[src/rtl/load_use_hazard_unit.sv]
// Load-use hazard unit: per-register in-flight write scoreboard plus a load-age timer that stalls ID.
// Build with HAZARD_PERF_EN defined to add the stall-cycle and load-issue performance counters.
module load_use_hazard_unit #(
  parameter int NUM_REGS = 32,
  parameter int CNT_W    = 2,
  parameter int LOAD_LAT = 1
) (
  input  logic                clk,
  input  logic                reset_n,
  input  logic                id_valid,
  input  logic [4:0]          id_Rs1_in,
  input  logic [4:0]          id_Rs2_in,
  input  logic                id_use_rs1,
  input  logic                id_use_rs2,
  input  logic [4:0]          id_Rd_in,
  input  logic                id_RegWrite,
  input  logic                id_MemRead,
  input  logic                id_advance,
  input  logic                ex_kill,
  input  logic [4:0]          ex_kill_Rd,
  input  logic                ex_kill_RegWrite,
  input  logic                wb_RegWrite_in,
  input  logic [4:0]          wb_Rd_in,
  output logic                stall_out,
  output logic                issue_out,
  output logic [NUM_REGS-1:0] pending_mask_out,
  output logic                sb_error_out
`ifdef HAZARD_PERF_EN
  ,
  output logic [31:0]         stall_cycles_out,
  output logic [31:0]         load_issue_cnt_out
`endif
);
  localparam int         CNT_MAX = (1 << CNT_W) - 1;
  localparam logic [1:0] LAT     = 2'(LOAD_LAT);

  logic [CNT_W-1:0] pend_cnt [NUM_REGS];
  logic [CNT_W-1:0] cnt_next [NUM_REGS];
  logic [1:0]       ld_timer;
  logic [4:0]       ld_rd;
  logic             err_next;
  logic             rs1_hit;
  logic             rs2_hit;
  logic             load_issue;
  int               nxt;

  // ID->EX transfer happens only on issue_out = id_valid & id_advance & ~stall_out;
  // stall_out is the not-ready side and holds the instruction in ID.
  assign rs1_hit    = id_use_rs1 && (id_Rs1_in == ld_rd);
  assign rs2_hit    = id_use_rs2 && (id_Rs2_in == ld_rd);
  assign stall_out  = id_valid && (ld_timer != 2'd0) && (ld_rd != 5'd0) && (rs1_hit || rs2_hit);
  assign issue_out  = id_valid && id_advance && !stall_out;
  assign load_issue = issue_out && id_MemRead && id_RegWrite && (id_Rd_in != 5'd0);

  always_comb begin
    err_next         = 1'b0;
    nxt              = 0;
    pending_mask_out = '0;
    for (int r = 0; r < NUM_REGS; r++) cnt_next[r] = pend_cnt[r];
    for (int r = 1; r < NUM_REGS; r++) begin
      nxt = int'(pend_cnt[r])
          + int'(issue_out && id_RegWrite && (id_Rd_in == 5'(r)))
          - int'(wb_RegWrite_in && (wb_Rd_in == 5'(r)))
          - int'(ex_kill && ex_kill_RegWrite && (ex_kill_Rd == 5'(r)));
      // Out-of-range results hold the current bound and flag the scoreboard as corrupt.
      if (nxt > CNT_MAX) begin
        err_next = 1'b1;
      end else if (nxt < 0) begin
        cnt_next[r] = '0;
        err_next    = 1'b1;
      end else begin
        cnt_next[r] = CNT_W'(nxt);
      end
      pending_mask_out[r] = (pend_cnt[r] != '0);
    end
  end

  always_ff @(posedge clk or negedge reset_n) begin
    if (!reset_n) begin
      for (int r = 0; r < NUM_REGS; r++) pend_cnt[r] <= '0;
      ld_timer     <= 2'd0;
      ld_rd        <= 5'd0;
      sb_error_out <= 1'b0;
    end else begin
      for (int r = 0; r < NUM_REGS; r++) pend_cnt[r] <= cnt_next[r];
      if (err_next) sb_error_out <= 1'b1;
      if (ex_kill) begin
        ld_timer <= 2'd0;
      end else if (load_issue) begin
        ld_timer <= LAT;
        ld_rd    <= id_Rd_in;
      end else if (ld_timer != 2'd0) begin
        ld_timer <= ld_timer - 2'd1;
      end
    end
  end

`ifdef HAZARD_PERF_EN
  always_ff @(posedge clk or negedge reset_n) begin
    if (!reset_n) begin
      stall_cycles_out   <= 32'd0;
      load_issue_cnt_out <= 32'd0;
    end else begin
      if (stall_out) stall_cycles_out <= stall_cycles_out + 32'd1;
      if (issue_out && id_MemRead) load_issue_cnt_out <= load_issue_cnt_out + 32'd1;
    end
  end
`endif

endmodule

[config.mk]
export PLATFORM = asap7
export DESIGN_NAME = load_use_hazard_unit
export DESIGN_NICKNAME = d
export VERILOG_FILES = /design/src/rtl/load_use_hazard_unit.sv
export SDC_FILE = /design/constraint.sdc
export NUM_CORES = 1
export LEC_CHECK = 0
export ABC_AREA = 1
export BUFFER_PORTS_ARGS = -buffer_cell BUFx2_ASAP7_75t_R
export CAP_MARGIN = 15
export CORE_AREA = 1 1 18.3 18.5
export CORNER = TC
export CTS_CLUSTER_SIZE = 25
export DETAILED_ROUTE_END_ITERATION = 10
export DIE_AREA = 0 0 19.3 19.5
export GPL_TIMING_DRIVEN = 1
export HOLD_SLACK_MARGIN = 3.0
export SLEW_MARGIN = 20
export SYNTH_ARGS = -nofsm -noshare
export SYNTH_HDL_FRONTEND = slang
export SYNTH_SLANG_ARGS = --single-unit
[constraint.sdc]
# times in ps, capacitances in fF
create_clock -name clk -period 940 [get_ports clk]
set_input_delay 47 -clock clk [delete_from_list [all_inputs] [get_ports clk]]
set_output_delay 47 -clock clk [all_outputs]
set_load 1 [all_outputs]
======== Word-level counts from Yosys, hierarchy flattened ========
Index checks and enable logic that the tools add are counted.
word-level totals
  bits in registers ....................... 70
  input bits .............................. 36
  logic and storage cells ................. 525
operators by class
  add/subtract/negate cells ............... 94
  $lt $le $gt $ge ......................... 62
  equal/unequal tests ..................... 95
  multiplexer cells ....................... 96
  bitwise gates (word level) .............. 1
  reduce and logical (&&, ||, !) cells .... 143
operator list
  operator                                                       number
  equality test 5 bit, second input constant                     48
  greater-than comparator 5 x 3 -> 1 bit, second input constant  31
  less-than comparator 5 x 1 -> 1 bit, second input constant     31
  subtractor 4 x 2 -> 5 bit                                      31
  subtractor 3 x 1 -> 4 bit                                      31
  equality test 5 x 4 -> 1 bit, second input constant            24
  logical AND 1 bit                                              105
  adder 2 x 1 -> 3 bit                                           31
  two-way mux 2 bit                                              34
  nonzero test 2 bit                                             32
  two-way mux 1 bit                                              62
  equality test 5 x 3 -> 1 bit, second input constant            12
  equality test 5 x 2 -> 1 bit, second input constant            6
  equality test 5 x 1 -> 1 bit, second input constant            3
  equality test 5 bit                                            2
  nonzero test 5 bit                                             2
  nonzero test 3 bit                                             1
  AND reduction 2 bit                                            1
  subtractor 2 x 1 -> 2 bit, second input constant               1
  zero test 1 bit                                                1
  logical OR 1 bit                                               1
  inverter 1 bit                                                 1

======== Longest topological paths before layout ========
Gate-level depths: netlist (run 1).
  depth in word-level cells ............... 74
  mapped depth ............................ 19
  depth with buffers taken out ............ 18

======== Worst setup path after synthesis (run 1) ========
No wires, ideal clock.
  kind .................................... reg-to-reg
  start point ............................. register ld_rd[0]
  end point ............................... register sb_error_out
  setup time .............................. 22.9 ps
  arrival time ............................ 443.6 ps
  setup slack ............................. 473.5 ps
  stages on the path, launching flop included .. 16
  period minus slack after synthesis ...... 466.5 ps
  cell sequence ........................... DFFASRHQNx1 -> XOR2x2 -> NAND2x2 -> NOR3x1 -> OAI21x1 -> NAND3x1 -> NOR2x1 -> NAND2x1 -> NAND2x1 -> XOR2x2 -> XNOR2x2 -> OAI21x1 -> AOI21x1 -> NAND3x1 -> NOR2x1 -> NAND2x1
on the way
  word-level cells in the longest chain between the ends .. 74
ends and longest elaborated chain
  element                                 RTL line  source
  start, declared                         40        logic [4:0] ld_rd;
  start signal, assigned                  91        ld_rd <= id_Rd_in;
  equality test 5 bit (on tied branches)  49, 50
  logical AND 1 bit (on tied branches)    49, 50
  logical OR 1 bit                        51        assign stall_out = id_valid && (ld_timer != 2'd0) && (ld_rd != 5'd0) && (rs1_hit || rs2_hit);
  logical AND 1 bit *                     51
  zero test 1 bit *                       52        assign issue_out = id_valid && id_advance && !stall_out;
  logical AND 1 bit *                     52
  logical AND 1 bit *                     62        + int'(issue_out && id_RegWrite && (id_Rd_in == 5'(r)))
  logical AND 1 bit                       62
  [... 58 more ...]                       n/a
  two-way mux 1 bit                       68        end else if (nxt < 0) begin
  two-way mux 1 bit                       66        if (nxt > CNT_MAX) begin
  two-way mux 1 bit                       68
  two-way mux 1 bit                       66
  two-way mux 1 bit                       68
  two-way mux 1 bit                       66
  two-way mux 1 bit                       68
  two-way mux 1 bit *                     66
  end signal, assigned                    83        sb_error_out <= 1'b0;
  end signal, assigned                    86        if (err_next) sb_error_out <= 1'b1;
  end, declared                           27        output logic sb_error_out
Every way passes the cells marked *; elsewhere a longest branch is shown, timed or not.
A chain may end at the register's enable or synchronous reset.

======== Final worst setup path (run 1) ========
  start point ............................. register ld_rd[1]
  end point ............................... register sb_error_out
The elaborated chain is that of the path after synthesis.

==> results of run 1 <==
state kept, by name, summed over array words and instances (netlist names):
name	cells
pend_cnt	62
ld_rd	5
ld_timer	2
sb_error_out	1
synthesized netlist by cell type (2+ instances only):
master and instances:
NOR2x1_ASAP7_75t_R 136, XNOR2x1_ASAP7_75t_R 3, INVx1_ASAP7_75t_R 215, OR3x1_ASAP7_75t_R 68, OR2x2_ASAP7_75t_R 10, OA21x2_ASAP7_75t_R 18
AND4x1_ASAP7_75t_R 4, NAND3x1_ASAP7_75t_R 30, AND2x2_ASAP7_75t_R 39, XOR2x1_ASAP7_75t_R 3, AND3x1_ASAP7_75t_R 60, OAI21x1_ASAP7_75t_R 96
AOI21x1_ASAP7_75t_R 75, NAND3x2_ASAP7_75t_R 2, OR5x1_ASAP7_75t_R 10, AO21x1_ASAP7_75t_R 36, XOR2x2_ASAP7_75t_R 72, XNOR2x2_ASAP7_75t_R 18
DFFASRHQNx1_ASAP7_75t_R 70, BUFx3_ASAP7_75t_R 3, BUFx2_ASAP7_75t_R 12, NAND2x1_ASAP7_75t_R 137, AND5x1_ASAP7_75t_R 11, NAND2x2_ASAP7_75t_R 4
INVx2_ASAP7_75t_R 2, NOR3x1_ASAP7_75t_R 31, OR4x1_ASAP7_75t_R 6
repair_timing:
item / 4_1_cts / 5_1_grt
setup endpoints to repair: 0 / 0
endpoints found under the hold margin: 0 / 8
hold buffers: 0 / 1
setup buffers: 0 / 0
routing by layer:
| metal | wire length, um | vias up | track usage [%] |
|---|---|---|---|
| M7 | 0 | - | 0 |
| M2 | 1180 | 5535 | 23.6 |
| M5 | 57 | 2 | 1.88 |
| M1 | - | 4001 | - |
| M3 | 1410 | 459 | 19.1 |
| M6 | 0 | 0 | 0 |
| M4 | 251 | 64 | 2.14 |
power by group through the flow:
stage	Clock [uW]	Sequential, uW	Combinational, uW
global route	67.1	204	343
floorplan	0	195	281
detailed placement	0	204	326
CTS	64.3	201	327
global placement	0	203	324
finish	62.0	200	326
worst max-delay path by stage:
stage	startpoint	to	slack [ps]
after floorplan	ld_rd[0]	sb_error_out	473
after global placement	ld_rd[1]	sb_error_out	358
after detailed placement	ld_rd[1]	sb_error_out	350
after CTS	ld_rd[0]	sb_error_out	349
after global routing	ld_rd[4]	sb_error_out	319
final	ld_rd[1]	sb_error_out	341
logic make-up after synthesis:
| family | Yosys count |
|---|---|
| compound gates | 228 |
| xor+xnor | 96 |
| buf+inv | 234 |
| flops | 70 |
| other cells | 2 |
| simple gates | 550 |
cell type report:
type	count	area (um2)	share of cell area (%)
multi-input combinational	874	95.1	65.4
clock buffer	15	1.62	1.11
tie	71	3.11	2.14
timing repair buffer	74	5.86	4.03
tap	128	3.73	2.57
inverter	217	9.52	6.55
sequential	70	26.5	18.2
through the flow:
stage          instance area [um2]  worst slack, ps
2_1_floorplan                  136              473
3_3_place_gp                   143              358
3_5_place_dp                   143              350
4_1_cts                        145              349
5_1_grt                        145              319
6_report                       145              341
==> reports/qor.json, run 1 <==
{
  "status": {
    "outcome": "completed"
  },
  "critical_path": {
    "critical-path-slowest-cell": "DFFASRHQNx1_ASAP7_75t_R",
    "cell_with_the_most_instances_on_the_worst_path": "NAND2x1_ASAP7_75t_R",
    "cp_num_buf_inv": 2,
    "highest_fanout_seen_on_the_critical_path": 43,
    "timing.critical_path.required_ps": 988,
    "crit_cells": 16,
    "worst-setup-path-type": "reg2reg",
    "start_kind": "register",
    "number_of_cells_on_the_worst_reg_to_reg_path": 16,
    "end_kind": "register",
    "r2r-end": "sb_error_out",
    "cell_family_with_the_largest_share_of_critical_path_delay": "simple AND/OR/NAND/NOR gates",
    "arrival_ps": 647,
    "critical_path.reg2reg.startpoint": "ld_rd[1]",
    "critical_path.cell_chain": "AND2x2 -> AO21x1 -> INVx1 -> OAI21x1 -> NAND3x1 -> BUFx3 -> NOR2x1 -> NAND2x1 -> NAND2x1 -> XOR2x2 -> XNOR2x2 -> OAI21x1 -> AOI21x1 -> NAND3x1 -> NOR2x1 -> NAND2x1",
    "setup.reg_to_reg.worst_slack_ps": 341,
    "cp_slowest_stage_delay_ps": 83
  },
  "timing": {
    "timing.max_slew.rel_slack_pct": 30.6,
    "period_needed_ps": 599,
    "finalSetupViolCount": 0,
    "fin_worst_hold_slack_ps": 9.88,
    "max_freq_ghz": 1.67,
    "finalClockSkew_ps": 4.43,
    "post-route-period-util_pct": 63.7,
    "timing_hold_violations_final": 0,
    "worstMarginPinSlew_ps": 222,
    "final.setup.tns_ps": 0,
    "final_max_slew_viol_count": 0,
    "grt_setup_unrepaired": "no"
  },
  "grt": {
    "grt.overflow.total": 0,
    "grt_start_max_net_pins": 71,
    "grt_use_total_pct": 9.60,
    "grt_first_pass_wirelength_mm": 4.59,
    "vias_in_the_first_global_route": 9262
  },
  "layout": {
    "layout.cells.most_common_list": "INVx1_ASAP7_75t_R (215), NAND2x1_ASAP7_75t_R (137), NOR2x1_ASAP7_75t_R (136)",
    "post_synthesis_to_final_layout_area_growth_pct": 9.55,
    "finalCoreUtilization_pct": 48.9,
    "layout.nets": 1353,
    "layout_commonest_cell": "INVx1_ASAP7_75t_R",
    "post_route_cells_drive_above_1_share_pct": 19.5,
    "fillers": 1718,
    "num_antenna_cells": 0,
    "post_layout_nonfiller_instances": 1449
  },
  "worst_hold_path": {
    "worstHoldPathCells": 2,
    "holdCritPathClass": "in2reg",
    "holdPathEnd": "ld_rd[3]",
    "timing.hold.worst.start": "id_Rd_in[3]"
  },
  "clock_tree": {
    "cts-buffers-inserted": 9,
    "clock_sinks": 70,
    "tritoncts": "done",
    "clock_tree.htree_level_count": 3,
    "postCtsResizedCells": 0,
    "clk_root_buffer_cell": "BUFx4_ASAP7_75t_R",
    "worst_skew_pair.late_latency_ps": 66,
    "cts-root-to-sink-buffers": 2,
    "path_clk_slew_ps": 22
  },
  "pwr": {
    "total_switching_power_uw": 242,
    "switching_share_pct": 41.1,
    "power.clock.fraction_pct": 10.5,
    "power_leakage_uw": 0.110,
    "combPwrFrac_pct": 55.4,
    "worst_ir_drop_vdd_v": 0.000810,
    "sequentialPowerShare_pct": 34.1,
    "totalPowerFinal_uw": 588,
    "power-per-cell-area_nw_per_um2": 4040,
    "p_int_uw": 346
  },
  "synthesis": {
    "synth_top_cell_area_share_pct": 20.0,
    "combinational_family_with_the_most_area_after_synthesis": "simple AND/OR/NAND/NOR gates",
    "synth_area_leaders": "DFFASRHQNx1_ASAP7_75t_R (20%), NAND2x1_ASAP7_75t_R (9.0%), NOR2x1_ASAP7_75t_R (9.0%)",
    "mappedNetlistArea_um2": 133,
    "syn_area_per_cell_um2": 0.113,
    "synth_warnings": 1,
    "synth-seq-area-share_pct": 20.0,
    "unique_cell_type_count_in_the_yosys_netlist": 36,
    "synth_flop_cell": "DFFASRHQNx1_ASAP7_75t_R",
    "synth_area_leader_cell": "DFFASRHQNx1_ASAP7_75t_R",
    "arithmetic_cell_share_of_the_synthesized_area_counting_full_adders_half_adders_and_majority_gates_pct": 0,
    "post_synthesis_compound_gate_area_fraction_pct": 19.1,
    "synth_xor_xnor_area_share_pct": 11.7,
    "postSynthRegisterBits": 70,
    "async_flop_share_pct": 100,
    "syn-instance-count": 1180,
    "simple_gate_area_share_of_the_yosys_netlist_pct": 40.8
  },
  "route": {
    "drt_wl_total_mm": 2.90,
    "final_antenna_net_count": 0,
    "detail_route.iter0.violations": 195,
    "vias_per_inst": 6.94,
    "route.vias.total": 10100,
    "drc_violations": 0,
    "detail_route.first_pass.iterations": 4,
    "route.detailed.wl_per_inst_um": 2.00
  },
  "flow_run": {
    "max_cap_viol_count": 0
  },
  "placed_design": {
    "placed_cells_incl_taps": 1431,
    "place_congestion": 0.583,
    "detailedPlacementHpwl_mm": 2.35,
    "portBuffers": 69
  },
  "floorplanning": {
    "floorplan.initialDensity_pct": 44.6,
    "area_enclosed_by_the_die_boundary_um2": 376,
    "floorplan.die.width_um": 19.3,
    "io_pins": 71,
    "die_y_um": 19.5,
    "floorplan.rows": 64,
    "core_area_um2": 298
  }
}
(Power assumes the default switching activity.)
==> inputs of run 2 (changes only) <==
- ABC_AREA: 1 -> 0
- CORE_AREA: 1 1 18.3 18.5 -> 1 1 17.7 17.9
- DIE_AREA: 0 0 19.3 19.5 -> 0 0 18.7 18.9
- PLACE_DENSITY: unset -> 0.66
- clock period: 940 -> 540 ps (I/O delays scaled with it)
==> reports/qor.json, run 2 <==
{
  "status": {
    "outcome": "completed"
  },
  "floorplanning": {
    "area_enclosed_by_the_die_boundary_um2": 353,
    "floorplan.die.width_um": 18.7,
    "core_area_um2": 278,
    "floorplan.initialDensity_pct": 44.2,
    "io_pins": 71,
    "floorplan.rows": 62,
    "die_y_um": 18.9
  },
  "layout": {
    "post_synthesis_to_final_layout_area_growth_pct": 7.71,
    "number_of_flip_flops_in_the_largest_register": 62,
    "layout_commonest_cell": "NAND2x1_ASAP7_75t_R",
    "layout.nets": 1179,
    "layout.cells.most_common_list": "NAND2x1_ASAP7_75t_R (88), INVx1_ASAP7_75t_R (86), AND2x2_ASAP7_75t_R (82)",
    "max_flop_register": "pend_cnt",
    "post_route_cells_drive_above_1_share_pct": 34.5,
    "finish.instance_area_um2": 132,
    "largestRegisters": "pend_cnt: 62 flops, ld_rd: 5 flops, ld_timer: 2 flops",
    "finalCoreUtilization_pct": 47.6,
    "num_antenna_cells": 0
  },
  "worst_hold_path": {
    "holdCritPathClass": "in2async"
  },
  "grt": {
    "grt_first_pass_wirelength_mm": 4.77,
    "grt.overflow.total": 0,
    "grt_use_total_pct": 10.7,
    "vias_in_the_first_global_route": 8937,
    "grt_start_max_net_pins": 36
  },
  "synthesis": {
    "synthTopCellsByCount": "NAND2x1_ASAP7_75t_R (88), INVx1_ASAP7_75t_R (86), AND2x2_ASAP7_75t_R (82)",
    "syn-instance-count": 1050,
    "combinational_family_with_the_most_area_after_synthesis": "simple AND/OR/NAND/NOR gates",
    "simple_gate_area_share_of_the_yosys_netlist_pct": 36.0,
    "synth_warnings": 1,
    "synth-seq-area-share_pct": 21.6,
    "post-synth-top-count-cell": "NAND2x1_ASAP7_75t_R",
    "mappedNetlistArea_um2": 123,
    "post_synthesis_compound_gate_area_fraction_pct": 23.2,
    "unique_cell_type_count_in_the_yosys_netlist": 39,
    "synth_area_leader_cell": "DFFASRHQNx1_ASAP7_75t_R",
    "arithmetic_cell_share_of_the_synthesized_area_counting_full_adders_half_adders_and_majority_gates_pct": 1.60,
    "synth_top_cell_area_share_pct": 21.6,
    "synth_xor_xnor_area_share_pct": 9.91,
    "synth_area_leaders": "DFFASRHQNx1_ASAP7_75t_R (22%), XNOR2x2_ASAP7_75t_R (6.9%), NAND2x1_ASAP7_75t_R (6.3%)",
    "postSynthRegisterBits": 70,
    "synth_flop_cell": "DFFASRHQNx1_ASAP7_75t_R",
    "syn_area_per_cell_um2": 0.117,
    "async_flop_share_pct": 100
  },
  "timing": {
    "grt_setup_unrepaired": "no",
    "period_needed_ps": 502,
    "setup_ws_ps": 37.6,
    "finalClockSkew_ps": 4.30,
    "finalSetupViolCount": 0,
    "timing_hold_violations_final": 0,
    "post-route-period-util_pct": 93.0,
    "final.setup.tns_ps": 0,
    "timing.max_slew.rel_slack_pct": 47.6,
    "worstMarginPinSlew_ps": 168,
    "final_max_slew_viol_count": 0,
    "fin_worst_hold_slack_ps": 10.6,
    "max_freq_ghz": 1.99
  },
  "route": {
    "drc_violations": 0,
    "detail_route.iter0.violations": 411,
    "drt_wl_total_mm": 3.16,
    "route.vias.total": 10500,
    "route.detailed.wl_per_inst_um": 2.49,
    "vias_per_inst": 8.29,
    "final_antenna_net_count": 0,
    "detail_route.first_pass.iterations": 4
  },
  "critical_path": {
    "timing.critical_path.required_ps": 602,
    "critical-path-slowest-cell": "DFFASRHQNx1_ASAP7_75t_R",
    "start_kind": "register",
    "arrival_ps": 565,
    "end_kind": "register",
    "worst-setup-path-type": "reg2reg",
    "cp_slowest_stage_delay_ps": 78,
    "setup.reg_to_reg.worst_slack_ps": 38,
    "cell_with_the_most_instances_on_the_worst_path": "OR4x1_ASAP7_75t_R",
    "number_of_cells_on_the_worst_reg_to_reg_path": 11,
    "highest_fanout_seen_on_the_critical_path": 10,
    "critical_path.cell_chain": "XOR2x2 -> AND2x2 -> AO32x1 -> BUFx3 -> AO21x1 -> OR3x1 -> OA211x2 -> OA21x2 -> OR4x1 -> OR4x1 -> OR4x1",
    "r2r-end": "sb_error_out",
    "critical_path.reg2reg.startpoint": "ld_rd[3]"
  },
  "pwr": {
    "total_switching_power_uw": 281,
    "switching_share_pct": 38.2,
    "power.clock.fraction_pct": 16.6,
    "p_int_uw": 455,
    "combPwrFrac_pct": 41.9,
    "power_leakage_uw": 0.116,
    "sequentialPowerShare_pct": 41.5,
    "worst_ir_drop_vdd_v": 0.00275,
    "power-per-cell-area_nw_per_um2": 5560
  },
  "clock_tree": {
    "clock_tree.htree_level_count": 3,
    "cts-root-to-sink-buffers": 2,
    "postCtsResizedCells": 0,
    "path_clk_slew_ps": 23,
    "post_cts_hold_fix_bufs": 9,
    "worst_skew_pair.late_latency_ps": 67,
    "cts-buffers-inserted": 9,
    "postCtsSetupBuffers": 0,
    "tritoncts": "done",
    "clk_root_buffer_cell": "BUFx4_ASAP7_75t_R",
    "clock_sinks": 70
  },
  "placed_design": {
    "dpl-instance-area_um2": 130,
    "portBuffers": 69,
    "detailedPlacementHpwl_mm": 2.50,
    "place_worst_setup_slack_ps": 47.8,
    "place_congestion": 0.626
  },
  "flow_run": {
    "max_cap_viol_count": 0
  }
}
-- run 2: cell types whose count changed after synthesis, sizes merged, moves of 52 or more --
cell | previous run | this run
AOI21 | 75 | 10
NOR2 | 137 | 48
NAND2 | 141 | 89
OA21 | 18 | 74
INV | 217 | 87
XOR2 | 75 | 23
OAI21 | 96 | 21
BUF | 17 | 72
-- run 2: logic make-up (layout without fill, tap and decap cells) --
family,Yosys count,in the layout
buf+inv,159,188
compound gates,255,255
other cells,2,71
fa+ha+maj,15,15
xor+xnor,76,76
simple gates,473,473
flops,70,70
-- run 2: how the worst max path moves through the flow --
stage | endpoint | slack [ps] | depth (start not counted) | from
2_1_floorplan | sb_error_out | 91 | 12 | ld_rd[4]
5_1_grt | sb_error_out | 26 | 11 | ld_rd[3]
3_5_place_dp | sb_error_out | 48 | 11 | ld_rd[3]
4_1_cts | sb_error_out | 44 | 11 | ld_rd[3]
6_report | sb_error_out | 38 | 11 | ld_rd[3]
3_3_place_gp | sb_error_out | 53 | 11 | ld_rd[3]
-- run 2: metrics by stage --
step / std cells / power [uW]
after floorplan: 1119 / 586
after global placement: 1247 / 613
after detailed placement: 1247 / 615
after CTS: 1272 / 738
after global routing: 1272 / 763
final: 1272 / 736
-- run 2: final cells by class --
cell class              instances  area [um2]
clock buffers                  15        1.88
clock inverters                 1      0.0729
fillers                      1535         146
inverters                      87        3.85
multi-input cells             819        87.0
flip-flops and latches         70        26.5
well taps                     124        3.62
tie cells                      71        3.11
repair buffers                 85        6.36
-- run 2: critical path, delay by kind of cell, from the launching register on --
family,cells,cell delay [ps]
AO/OA/AOI/OAI,4,155
XOR/XNOR,1,37
AND/OR/NAND/NOR,5,193
buffers and inverters,1,31
flip-flops,1,78
-- run 2: power groups by stage --
stage                     combinational, uW  sequential (uW)  clock (uW)
after floorplan                         335              250           0
after global placement                  304              309           0
after detailed placement                306              310           0
after CTS                               308              305         125
after global routing                    322              311         130
final                                   308              305         122
-- run 2: layer usage --
metal	vias up	wire length [um]	track usage (%)
M4	72	382	2.85
M2	5784	1160	25.7
M3	818	1540	21.1
M7	-	0	0
M6	0	0	0
M5	0	84	2.44
M1	3866	-	-
==> inputs of run 3 (changes only) <==
- PLACE_DENSITY: 0.66 -> unset
- clock period: 540 -> 520 ps (I/O delays scaled with it)
==> reports/qor.json, run 3 (synthesis gave the netlist of run 2 again) <==
{
  "timing": {
    "setup_ws_ps": 14.0,
    "post-route-period-util_pct": 97.3,
    "timing.max_slew.rel_slack_pct": 38.8,
    "fin_worst_hold_slack_ps": 9.29,
    "period_needed_ps": 506,
    "worstMarginPinSlew_ps": 196,
    "final_max_slew_viol_count": 0,
    "grt_setup_unrepaired": "no",
    "final.setup.tns_ps": 0,
    "finalClockSkew_ps": 3.98,
    "max_freq_ghz": 1.98,
    "finalSetupViolCount": 0,
    "timing_hold_violations_final": 0
  },
  "layout": {
    "num_antenna_cells": 0,
    "layout.nets": 1185,
    "post_synthesis_to_final_layout_area_growth_pct": 8.25,
    "layout_commonest_cell": "NAND2x1_ASAP7_75t_R",
    "number_of_flip_flops_in_the_largest_register": 62,
    "largestRegisters": "pend_cnt: 62 flops, ld_rd: 5 flops, ld_timer: 2 flops",
    "post_route_cells_drive_above_1_share_pct": 34.8,
    "max_flop_register": "pend_cnt",
    "finalCoreUtilization_pct": 47.8,
    "layout.cells.most_common_list": "NAND2x1_ASAP7_75t_R (88), INVx1_ASAP7_75t_R (86), AND2x2_ASAP7_75t_R (82)"
  },
  "clock_tree": {
    "worst_skew_pair.late_latency_ps": 67,
    "clk_root_buffer_cell": "BUFx4_ASAP7_75t_R",
    "clock_sinks": 70,
    "tritoncts": "done",
    "cts-root-to-sink-buffers": 2,
    "postCtsResizedCells": 0,
    "clock_tree.htree_level_count": 3,
    "cts-buffers-inserted": 9,
    "path_clk_slew_ps": 25
  },
  "floorplanning": {
    "floorplan.initialDensity_pct": 44.2,
    "core_area_um2": 278,
    "area_enclosed_by_the_die_boundary_um2": 353,
    "io_pins": 71,
    "floorplan.die.width_um": 18.7,
    "die_y_um": 18.9,
    "floorplan.rows": 62
  },
  "pwr": {
    "sequentialPowerShare_pct": 41.2,
    "p_int_uw": 476,
    "power_leakage_uw": 0.118,
    "combPwrFrac_pct": 41.8,
    "switching_share_pct": 38.1,
    "power-per-cell-area_nw_per_um2": 5780,
    "power.clock.fraction_pct": 17.0,
    "worst_ir_drop_vdd_v": 0.00261,
    "total_switching_power_uw": 293
  },
  "placed_design": {
    "place_congestion": 0.616,
    "detailedPlacementHpwl_mm": 2.58,
    "portBuffers": 69,
    "place_worst_setup_slack_ps": 23.1
  },
  "grt": {
    "vias_in_the_first_global_route": 8898,
    "grt.overflow.total": 0,
    "grt_first_pass_wirelength_mm": 4.85,
    "grt_use_total_pct": 10.9,
    "grt_start_max_net_pins": 37
  },
  "route": {
    "drt_wl_total_mm": 3.24,
    "m3_wirelength_mm": 1.57,
    "drc_violations": 0,
    "wl_m2_mm": 1.27,
    "route.vias.total": 10500,
    "vias_per_inst": 8.23,
    "sum_of_m4_wire_segment_lengths_after_detailed_routing_um": 310,
    "detail_route.first_pass.iterations": 4,
    "detail_route.iter0.violations": 307,
    "final_antenna_net_count": 0,
    "route.detailed.wl_per_inst_um": 2.53
  },
  "critical_path": {
    "end_kind": "register",
    "arrival_ps": 569,
    "timing.critical_path.required_ps": 583,
    "worst-setup-path-type": "reg2reg",
    "start_kind": "register",
    "highest_fanout_seen_on_the_critical_path": 10
  },
  "flow_run": {
    "max_cap_viol_count": 0
  },
  "status": {
    "outcome": "completed"
  },
  "worst_hold_path": {
    "holdCritPathClass": "in2async"
  }
}
run 3: per-layer routing:
| metal | global-route usage [%] | vias to the layer above |
|---|---|---|
| M6 | 0.0180 | 0 |
| M7 | 0.0158 | - |
| M2 | 26.9 | 5901 |
| M5 | 2.19 | 2 |
| M4 | 2.70 | 81 |
| M3 | 21.4 | 651 |
| M1 | - | 3878 |
run 3: layout make-up:
class | count | area [um2]
fillers | 1520 | 145
multi-input cells | 819 | 87.0
flip-flops and latches | 70 | 26.5
repair buffers | 91 | 6.95
inverters | 87 | 3.85
well taps | 124 | 3.62
tie cells | 71 | 3.11
clock buffers | 15 | 1.95
clock inverters | 1 | 0.0729
run 3: worst max-delay path, cell delays in order, from the launching register on:
cell                     delay, ps
DFFASRHQNx1_ASAP7_75t_R         78
XOR2x2_ASAP7_75t_R              41
AND4x1_ASAP7_75t_R              30
AO32x1_ASAP7_75t_R              49
BUFx3_ASAP7_75t_R               33
AO21x1_ASAP7_75t_R              54
OR3x1_ASAP7_75t_R               35
NOR2x1_ASAP7_75t_R              19
OR5x1_ASAP7_75t_R               46
OR4x1_ASAP7_75t_R               39
OR4x1_ASAP7_75t_R               39
OR4x1_ASAP7_75t_R               34
run 3: what timing repair did:
item | 4_1_cts | 5_1_grt
hold buffers | 7 | 1
endpoints found under the hold margin | 42 | 1
setup buffers | 0 | 0
run 3: path summary, 6_finish.rpt:
check | start | end | slack, ps | cells after the start
max | ld_rd[4] | sb_error_out | 14 | 11
min | reset_n | pend_cnt[18] | 9 | 3
max reg2reg | ld_rd[4] | sb_error_out | 14 | 11
min reg2reg | pend_cnt[28] | pend_cnt[29] | 68 | 1
max in group asynchronous | reset_n | pend_cnt[57] | 387 | 4
min in group clk | ex_kill | ld_timer[1] | 10 | 4
run 3: per-stage QoR:
| stage | total power, uW | area, um2 | cells |
|---|---|---|---|
| 2_1_floorplan | 608 | 126 | 1119 |
| 3_3_place_gp | 640 | 130 | 1254 |
| 3_5_place_dp | 641 | 130 | 1254 |
| 4_1_cts | 771 | 133 | 1277 |
| 5_1_grt | 796 | 133 | 1278 |
| 6_report | 769 | 133 | 1278 |
run 3: power groups by stage:
| stage | combinational [uW] | clock [uW] | sequential (uW) |
|---|---|---|---|
| after floorplan | 348 | 0 | 260 |
| after global placement | 319 | 0 | 321 |
| after detailed placement | 319 | 0 | 321 |
| after CTS | 321 | 133 | 316 |
| after global routing | 336 | 138 | 323 |
| final | 321 | 131 | 317 |
